<file path="src/rtl/reg_scoreboard_if.sv">
// Issue/retire/query bundle between decode, write-back and the register scoreboard.
interface reg_scoreboard_if #(
   parameter int unsigned NREG = 32,
   parameter int unsigned AW   = 5
);
   logic            flush;
   logic            issue_valid;
   logic            issue_we;
   logic [AW-1:0]   issue_dst;
   logic [AW-1:0]   rs_addr;
   logic            rs_used;
   logic [AW-1:0]   rt_addr;
   logic            rt_used;
   logic            stall;
   logic            retire_valid;
   logic [AW-1:0]   retire_dst;
   logic [NREG-1:0] busy_vec;
   logic [5:0]      inflight_cnt;
   logic            err;

   modport master (
      output flush, issue_valid, issue_we, issue_dst, rs_addr, rs_used, rt_addr, rt_used,
      output retire_valid, retire_dst,
      input  stall, busy_vec, inflight_cnt, err
   );

   modport slave (
      input  flush, issue_valid, issue_we, issue_dst, rs_addr, rs_used, rt_addr, rt_used,
      input  retire_valid, retire_dst,
      output stall, busy_vec, inflight_cnt, err
   );
endinterface

</file>
<file path="src/rtl/reg_scoreboard.sv">
// Per-register pending-write counters; raises stall on RAW hazards or counter saturation.
module reg_scoreboard #(
   parameter int unsigned NREG = 32,
   parameter int unsigned AW   = 5,
   parameter int unsigned CW   = 2
) (
   input logic              clk,
   input logic              rst,
   reg_scoreboard_if.slave  sb
);
   localparam logic [CW-1:0] CMAX = '1;

   logic [CW-1:0]   cnt_q [NREG];
   logic [CW-1:0]   cnt_d [NREG];
   logic [5:0]      infl_q, infl_d;
   logic            err_q, err_d;
   logic [NREG-1:0] eff_busy;
   logic [NREG-1:0] busy;
   logic            sat_block, stall_c, inc, ret, dec, same_reg;

   // A same-cycle retire of the register clears the hazard (write-through register file).
   always_comb begin
      for (int unsigned r = 0; r < NREG; r++) begin
         eff_busy[r] = (r != 0) &&
                       (cnt_q[r] > CW'(sb.retire_valid && (sb.retire_dst == AW'(r))));
      end
   end

   assign sat_block = sb.issue_we && (sb.issue_dst != '0) && (cnt_q[sb.issue_dst] == CMAX) &&
                      !(sb.retire_valid && (sb.retire_dst == sb.issue_dst));

   assign stall_c = !rst && !sb.flush && sb.issue_valid &&
                    ((sb.rs_used && eff_busy[sb.rs_addr]) ||
                     (sb.rt_used && eff_busy[sb.rt_addr]) || sat_block);

   assign inc      = sb.issue_valid && !stall_c && !sb.flush && sb.issue_we &&
                     (sb.issue_dst != '0);
   assign ret      = sb.retire_valid && (sb.retire_dst != '0);
   assign dec      = ret && (cnt_q[sb.retire_dst] != '0);
   assign same_reg = sb.issue_dst == sb.retire_dst;

   always_comb begin
      cnt_d  = cnt_q;
      infl_d = infl_q;
      err_d  = err_q;
      if (sb.flush) begin
         for (int unsigned r = 0; r < NREG; r++) begin
            cnt_d[r] = '0;
         end
         infl_d = '0;
      end else begin
         if (ret && !dec) begin
            err_d = 1'b1;
         end
         if (!(inc && dec && same_reg)) begin
            if (inc) begin
               if (cnt_q[sb.issue_dst] == CMAX) begin
                  err_d = 1'b1;
               end else begin
                  cnt_d[sb.issue_dst] = cnt_q[sb.issue_dst] + CW'(1);
                  infl_d              = infl_q + 6'd1;
               end
            end
            if (dec) begin
               cnt_d[sb.retire_dst] = cnt_q[sb.retire_dst] - CW'(1);
               infl_d               = infl_d - 6'd1;
            end
         end
      end
   end

   always_ff @(posedge clk or posedge rst) begin
      if (rst) begin
         for (int unsigned r = 0; r < NREG; r++) begin
            cnt_q[r] <= '0;
         end
         infl_q <= '0;
         err_q  <= 1'b0;
      end else begin
         cnt_q  <= cnt_d;
         infl_q <= infl_d;
         err_q  <= err_d;
      end
   end

   always_comb begin
      for (int unsigned r = 0; r < NREG; r++) begin
         busy[r] = cnt_q[r] != '0;
      end
   end

   assign sb.busy_vec     = busy;
   assign sb.inflight_cnt = infl_q;
   assign sb.err          = err_q;
   assign sb.stall        = stall_c;
endmodule

</file>
<file path="src/flat_wrapper.sv">
// flat-port wrapper written by rule: the top's interface ports become plain ports
module reg_scoreboard_flat 
#(
   parameter int unsigned NREG = 32,
   parameter int unsigned AW   = 5,
   parameter int unsigned CW   = 2
)
  (clk, rst, sb_flush, sb_issue_valid, sb_issue_we, sb_issue_dst, sb_rs_addr, sb_rs_used, sb_rt_addr, sb_rt_used, sb_retire_valid, sb_retire_dst, sb_stall, sb_busy_vec, sb_inflight_cnt, sb_err);
  reg_scoreboard_if #(.NREG(NREG), .AW(AW)) sb_i ();
  input logic clk;
  input logic rst;
  input wire logic [$bits(sb_i.flush)-1:0] sb_flush;
  input wire logic [$bits(sb_i.issue_valid)-1:0] sb_issue_valid;
  input wire logic [$bits(sb_i.issue_we)-1:0] sb_issue_we;
  input wire logic [$bits(sb_i.issue_dst)-1:0] sb_issue_dst;
  input wire logic [$bits(sb_i.rs_addr)-1:0] sb_rs_addr;
  input wire logic [$bits(sb_i.rs_used)-1:0] sb_rs_used;
  input wire logic [$bits(sb_i.rt_addr)-1:0] sb_rt_addr;
  input wire logic [$bits(sb_i.rt_used)-1:0] sb_rt_used;
  input wire logic [$bits(sb_i.retire_valid)-1:0] sb_retire_valid;
  input wire logic [$bits(sb_i.retire_dst)-1:0] sb_retire_dst;
  output wire logic [$bits(sb_i.stall)-1:0] sb_stall;
  output wire logic [$bits(sb_i.busy_vec)-1:0] sb_busy_vec;
  output wire logic [$bits(sb_i.inflight_cnt)-1:0] sb_inflight_cnt;
  output wire logic [$bits(sb_i.err)-1:0] sb_err;
  assign sb_i.flush = sb_flush;
  assign sb_i.issue_valid = sb_issue_valid;
  assign sb_i.issue_we = sb_issue_we;
  assign sb_i.issue_dst = sb_issue_dst;
  assign sb_i.rs_addr = sb_rs_addr;
  assign sb_i.rs_used = sb_rs_used;
  assign sb_i.rt_addr = sb_rt_addr;
  assign sb_i.rt_used = sb_rt_used;
  assign sb_i.retire_valid = sb_retire_valid;
  assign sb_i.retire_dst = sb_retire_dst;
  assign sb_stall = sb_i.stall;
  assign sb_busy_vec = sb_i.busy_vec;
  assign sb_inflight_cnt = sb_i.inflight_cnt;
  assign sb_err = sb_i.err;
  reg_scoreboard #(.NREG(NREG), .AW(AW), .CW(CW)) u_core (.clk(clk), .rst(rst), .sb(sb_i));
endmodule
</file>
<file path="config.mk">
export PLATFORM = ihp-sg13g2
export DESIGN_NAME = reg_scoreboard_flat
export DESIGN_NICKNAME = d
export VERILOG_FILES = /design/src/rtl/reg_scoreboard_if.sv /design/src/rtl/reg_scoreboard.sv /design/src/flat_wrapper.sv
export SDC_FILE = /design/constraint.sdc
export NUM_CORES = 1
export LEC_CHECK = 0
export BUFFER_PORTS_ARGS = -buffer_cell sg13g2_buf_4
export CAP_MARGIN = 20
export CORE_MARGIN = 20
export CORE_UTILIZATION = 60
export CTS_CLUSTER_DIAMETER = 40
export CTS_CLUSTER_SIZE = 5
export DETAILED_ROUTE_END_ITERATION = 10
export GPL_TIMING_DRIVEN = 0
export PLACE_DENSITY = 0.85
export SYNTH_ARGS = -nofsm -noshare
export SYNTH_HDL_FRONTEND = slang
export SYNTH_SLANG_ARGS = --single-unit
</file>
<file path="constraint.sdc">
create_clock -name clk -period 5.7 [get_ports clk]
set_input_delay 1.14 -clock clk [delete_from_list [all_inputs] [get_ports clk]]
set_output_delay 1.14 -clock clk [all_outputs]
set_load 0.1 [all_outputs]
</file>
==> metrics.txt, run 1 <==
# hold bufs at CTS=0; crit path launch type=primary input; clock sink count=71; Rows=41; Routed wire per std cell=37.2 um; routed wl Metal3=around 22000 um; fin nets=between 1000 and 1500; n_diodes=0; DP HPWL=40300 um; Setup Fix Bufs, Post-CTS=0; skew final=0.0158 ns; crit path kind=in2out; top post-synthesis cells by area=dfrbpq_1, mux2_1, o21ai_1; Slew Viols, Final=0; worst hold-check path type=reg2reg; full die area=39500 um2; GR Layer Usage Metal4=around 4.5%; CP Capture Type=output port; crit-path max FO=8; Finish-stage setup viols=0; data arrival time of the critical path=3.84 ns; DRC=0; maxcap violations=0; violated checks=fanout limit; GRT Total Usage=16.8%; via count=10600; share of the synthesized area in the top cell type=23.0%; Netlist cell types=38; Placeable Area=between 20000 and 25000 um2; yosys warns=1; DR WL Metal4=8800 um; most frequent cell after synthesis=o21ai_1; Metal3 usage=26.3%; number of global-route vias before repair=9819; Synth Register Bits=just over 70; initial core utilization=approximately three fifths; crit share post-route=87.4%; RSZ-0062 raised after global routing=false; PwrDens=92.3 nW/um2; main flop type after synthesis=dfrbpq_1; Clock Latency Late Sink=0.31 ns; CTS clk-pin slew, worst paths=0.03 ns; Tmin final=4.98 ns; Layout Utilization=70.7%; worst path required time=around 4.6 ns; pins over their fanout limit=1; WL Metal2=18700 um; Worst slew margin=about four fifths; cells after synthesis=1178; Hold Fails Final Rpt=0; Placer Congestion=roughly 0.56; Worst VDD drop=0.00348 V; Layout area overhead=14.8%; largest net degree at the start of global routing=17; WL final=approximately 50000 um; Die Ht=199 um; leakage=between 500 and 600 nW; antenna violations before repair=0; routing usage on Metal2=37.6%; die width=just under 200 um; setup_tns=0 ns; post-CTS sizing=0; post-synthesis sequential area ratio=23.0%; Syn Area/Cell=12.8 um2; Max Clk Rate=201 MHz; first-pass GRT wire length=73300 um; ANT nets after route=0; TritonCTS clock tree=done; Tap Count=0; clock buffer depth=2; H-tree depth=4; GR peak layer=Metal2; IO Port Bufs=51; most frequent cells after synthesis=o21ai_1, a21oi_1, nand2_1, nor2_1, dfrbpq_1; mapped cell area=15100 um2; routed vias/inst=slightly below 8; TritonRoute pass-1 iters=5; Clock Tree Root=buf_8; Initial DRC Count=1380; Worst-Margin Slew=0.490 ns; Num CTS Buffers=17; layout cell share with drive strength beyond 1=a little under an eighth; gr ovfl total=0; Yosys top cell by area=dfrbpq_1; num ports=68; syn_nets=1206; outcome=complete, but fails checks
-- critical path, cell delays in order --
cell      delay (ns)
buf_8           0.06
buf_16          0.07
buf_1           0.28
buf_16          0.16
buf_1           0.18
nand2_2         0.21
or4_1           0.24
a22oi_1         0.11
a221oi_1        0.11
a221oi_1        0.17
nand3_1         0.15
a22oi_1         0.21
buf_2           0.18
buf_4           0.12
buf_1           0.16
a21oi_1         0.12
buf_4           0.16
-- cells by family after synthesis --
kind of cell	after synthesis	synth area share, %
AND/OR/NAND/NOR	504	30.3
AO/OA/AOI/OAI	359	24.9
buffers and inverters	170	12.3
flip-flops	71	23.0
multiplexers	67	8.84
XOR/XNOR	7	0.673
-- flip-flops by register name (all words and copies together) (netlist names) --
name and count:
u_core.cnt_q 64, u_core.sb.err 1, u_core.sb.inflight_cnt 6
-- layout make-up --
cell class | instances | area [um2]
fill | 1202 | 7200
sequential | 71 | 3480
timing repair buffer | 148 | 1440
clock buffer | 17 | 749
clock inverter | 9 | 49.0
multi-input combinational | 937 | 9780
buffer | 135 | 1660
inverter | 35 | 192
-- metrics by stage --
| stage | setup WS, ns | std cells | hold WS, ns | cell area (um2) | power, mW |
|---|---|---|---|---|---|
| after floorplan | 1.08 | 1178 | 0.275 | 15100 | 0.890 |
| after global placement | 0.615 | 1229 | 0.311 | 15800 | 0.961 |
| after detailed placement | 0.808 | 1326 | 0.309 | 16500 | 0.979 |
| after CTS | 0.799 | 1352 | 0.326 | 17300 | 1.59 |
| after global routing | 0.630 | 1352 | 0.345 | 17300 | 1.64 |
| final | 0.716 | 1352 | 0.320 | 17300 | 1.60 |
-- path summary, 6_finish.rpt --
path                             startpoint                to  slack, ns  cells past startpoint
max                        sb_retire_dst[3]          sb_stall       0.72                     17
min                        u_core.cnt_q[63]  u_core.cnt_q[63]       0.32                      1
max reg2reg                u_core.cnt_q[30]  u_core.cnt_q[44]       2.72                     16
min reg2reg                u_core.cnt_q[63]  u_core.cnt_q[63]       0.32                      1
max in group asynchronous               rst  u_core.cnt_q[46]       3.76                      6
min in group asynchronous               rst  u_core.cnt_q[56]       1.37                      4
-- layout by cell type (no fill, tap or decap), drive strengths merged --
cell type,n
dfrbpq,71
or4,7
a21oi,99
nand2,99
nand2b,20
xnor2,4
xor2,3
and4,15
nor4,16
a22oi,69
and3,12
a21o,47
nor3,16
a221oi,38
nand3,59
and2,63
nand3b,8
inv,44
o21ai,106
or2,36
nor2b,36
nand4,16
or3,9
buf,300
nor2,92
mux2,61
mux4,6
-- layer usage --
layer   part of all wire [%]  vias to the layer above
Metal5                   1.9                        -
Metal1                     -                     4610
Metal3                    43                     1096
Metal4                    18                      113
Metal2                    37                     4822
-- where the power goes --
group / switching [mW] / internal, mW / total, mW
clock network: 0.191 / 0.425 / 0.616
registers: 0.00698 / 0.685 / 0.692
logic: 0.187 / 0.105 / 0.292
Power figures use the tool's default switching activity.
==> run 2, diff against run 1 <==
==> constraint.sdc (replaced) <==
create_clock -name clk -period 5.7 [get_ports clk]
set_input_delay 1.71 -clock clk [delete_from_list [all_inputs] [get_ports clk]]
set_output_delay 1.71 -clock clk [all_outputs]
set_load 0.1 [all_outputs]
==> run 2 against run 1 <==
Net effect:
- the run still ends with fanout limit unresolved
- non-clock buffer count grew 3
- count of clock-buffer cells in the layout is the same
- global-route usage grew 0.26 points
- die area is the same
- combinational power grew 2%
- cell count grew 0.22%
- clock skew shrank 0.0058 ns
- fmax shrank 12%
- via count grew 2.3%
==> metrics.txt, run 2 (same netlist as run 1, synthesis figures left out) <==
# hold bufs at CTS=0 (unchanged); Rows=41 (unchanged); skew final=0.0100 ns (was 0.0158 ns); layout cell share with drive strength beyond 1=13.4% (was 11.9%); leakage=557 nW (was 571 nW); H-tree depth=4 (unchanged); WL final=51300 um (was 50300 um); FILL cells=1227 (was 1202); Slew Viols, Final=0 (unchanged); Largest register FFs=64 (unchanged); pins over their fanout limit=1 (unchanged); Tot Pwr=1.61 mW (was 1.60 mW); Hold Fails Final Rpt=0 (unchanged); Finish-stage setup viols=0 (unchanged); Placer Congestion=0.599 (was 0.562); first-pass GRT wire length=74400 um (was 73300 um); DR WL Metal4=9540 um (was 8800 um); CP Capture Type=output port (unchanged); largest net degree at the start of global routing=17 (unchanged); Layout area overhead=15.7% (was 14.8%); leading cell type in the layout, fill and taps excluded=buf_1 (unchanged); CTS clk-pin slew, worst paths=0.03 ns (about the same); RSZ-0062 raised after global routing=false (unchanged); crit path kind=in2out (unchanged); Die Ht=199 um (unchanged); crit-path max FO=8 (unchanged); commonest cells after routing, fill and taps aside=buf_1, o21ai_1, nand2_1, a21oi_1, nor2_1 (unchanged); Tap Count=0 (unchanged); Initial DRC Count=1590 (was 1380); TritonCTS clock tree=done (unchanged); Max Clk Rate=176 MHz (was 201 MHz); via count=10900 (was 10600); WL Metal2=18400 um (was 18700 um); initial core utilization=61.5% (unchanged); DP HPWL=40700 um (was 40300 um); PwrDens=92.0 nW/um2 (was 92.3 nW/um2); clock buffer depth=2 (unchanged); sequential cell area=3480 um2 (unchanged); Placed Area=16500 um2 (about the same); Reg2Reg Setup Slack=2.61 ns (was 2.72 ns); num ports=68 (unchanged); violated checks=fanout limit (unchanged); GRT Total Usage=17.0% (was 16.8%); maxcap violations=0 (unchanged); routed wl Metal3=22000 um (was 21800 um); antenna violations before repair=0 (unchanged); Worst slew margin=82.7% (was 80.4%); die width=199 um (unchanged); ANT nets after route=0 (unchanged); fin nets=1376 (was 1373); Num CTS Buffers=17 (unchanged); Clock Latency Late Sink=0.31 ns (about the same); clock sink count=71 (unchanged); crit path launch type=primary input (unchanged); worst path required time=3.99 ns (was 4.56 ns); setup_tns=0 ns (unchanged); Worst-Margin Slew=0.434 ns (was 0.490 ns); Placeable Area=24500 um2 (unchanged); Tmin final=5.67 ns (was 4.98 ns); gr ovfl total=0 (unchanged); Clock Tree Root=buf_8 (unchanged); data arrival time of the critical path=3.96 ns (was 3.84 ns); Most flops, register=u_core.cnt_q (unchanged); outcome=complete, but fails checks (unchanged); crit share post-route=99.5% (was 87.4%); TritonRoute pass-1 iters=5 (unchanged); number of global-route vias before repair=9874 (was 9819); DRC=0 (unchanged); area occupied by multi-input gates=9820 um2 (was 9780 um2); n_diodes=0 (unchanged); Routed wire per std cell=37.8 um (was 37.2 um); IO Port Bufs=51 (unchanged); full die area=39500 um2 (unchanged); Worst VDD drop=0.00496 V (was 0.00348 V); routed vias/inst=8.03 (was 7.87); Post-Layout Inst Area=17500 um2 (was 17300 um2); worst hold-check path type=reg2reg (unchanged)
-- run 2: what timing repair did --
| item | 4_1_cts | 5_1_grt |
|---|---|---|
| setup endpoints to repair | 1 | 1 |
| pin swaps | 3 | 4 |
| gates resized for setup | 10 | 13 |
| hold endpoints to repair | 0 | 0 |
| setup buffers | 3 | 1 |
-- run 2: critical path, cell delays in order --
cell     delay, ns
buf_4         0.08
buf_4         0.10
buf_2         0.15
buf_2         0.12
buf_1         0.18
mux2_1        0.15
a22oi_1       0.08
and4_1        0.11
a21oi_1       0.16
buf_2         0.15
buf_2         0.14
buf_1         0.14
buf_2         0.17
nand2_1       0.10
or3_1         0.18
a21oi_2       0.10
buf_8         0.13
-- run 2: final timing paths --
| path | depth (start not counted) | end | from |
|---|---|---|---|
| max | 17 | sb_stall | sb_issue_dst[1] |
| min | 1 | u_core.cnt_q[63] | u_core.cnt_q[63] |
| max reg2reg | 17 | u_core.cnt_q[31] | u_core.cnt_q[35] |
| min reg2reg | 1 | u_core.cnt_q[63] | u_core.cnt_q[63] |
| max in group asynchronous | 6 | u_core.cnt_q[50] | rst |
| min in group asynchronous | 3 | u_core.cnt_q[44] | rst |
-- run 2: final cells by class --
| type | count | area share, % |
|---|---|---|
| multi-input combinational | 937 | 56.2 |
| inverter | 35 | 1.11 |
| sequential | 71 | 19.9 |
| clock inverter | 9 | 0.280 |
| buffer | 135 | 9.49 |
| timing repair buffer | 151 | 8.71 |
| clock buffer | 17 | 4.29 |
-- run 2: stage by stage --
step	hold WS, ns	setup WS (ns)	std cells	utilization, %
2_1_floorplan	0.275	0.424	1178	-
3_3_place_gp	0.312	0.301	1229	64.6
3_5_place_dp	0.307	-0.401	1325	67.4
4_1_cts	0.329	0.0285	1354	70.9
5_1_grt	0.338	0.0149	1355	71.2
6_report	0.326	0.0268	1355	71.2
-- run 2: power breakdown --
group	internal, mW	switching (mW)
Sequential	0.685	0.00702
Combinational	0.108	0.190
Clock	0.425	0.192
Total	1.22	0.389
-- run 2: routing by layer --
metal / part of all wire, % / GRT usage (%) / vias up
Metal1: - / - / 4631
Metal2: 36 / 38.5 / 4878
Metal3: 43 / 26.9 / 1228
Metal4: 19 / 3.74 / 148
Metal5: 2.6 / 0.676 / -
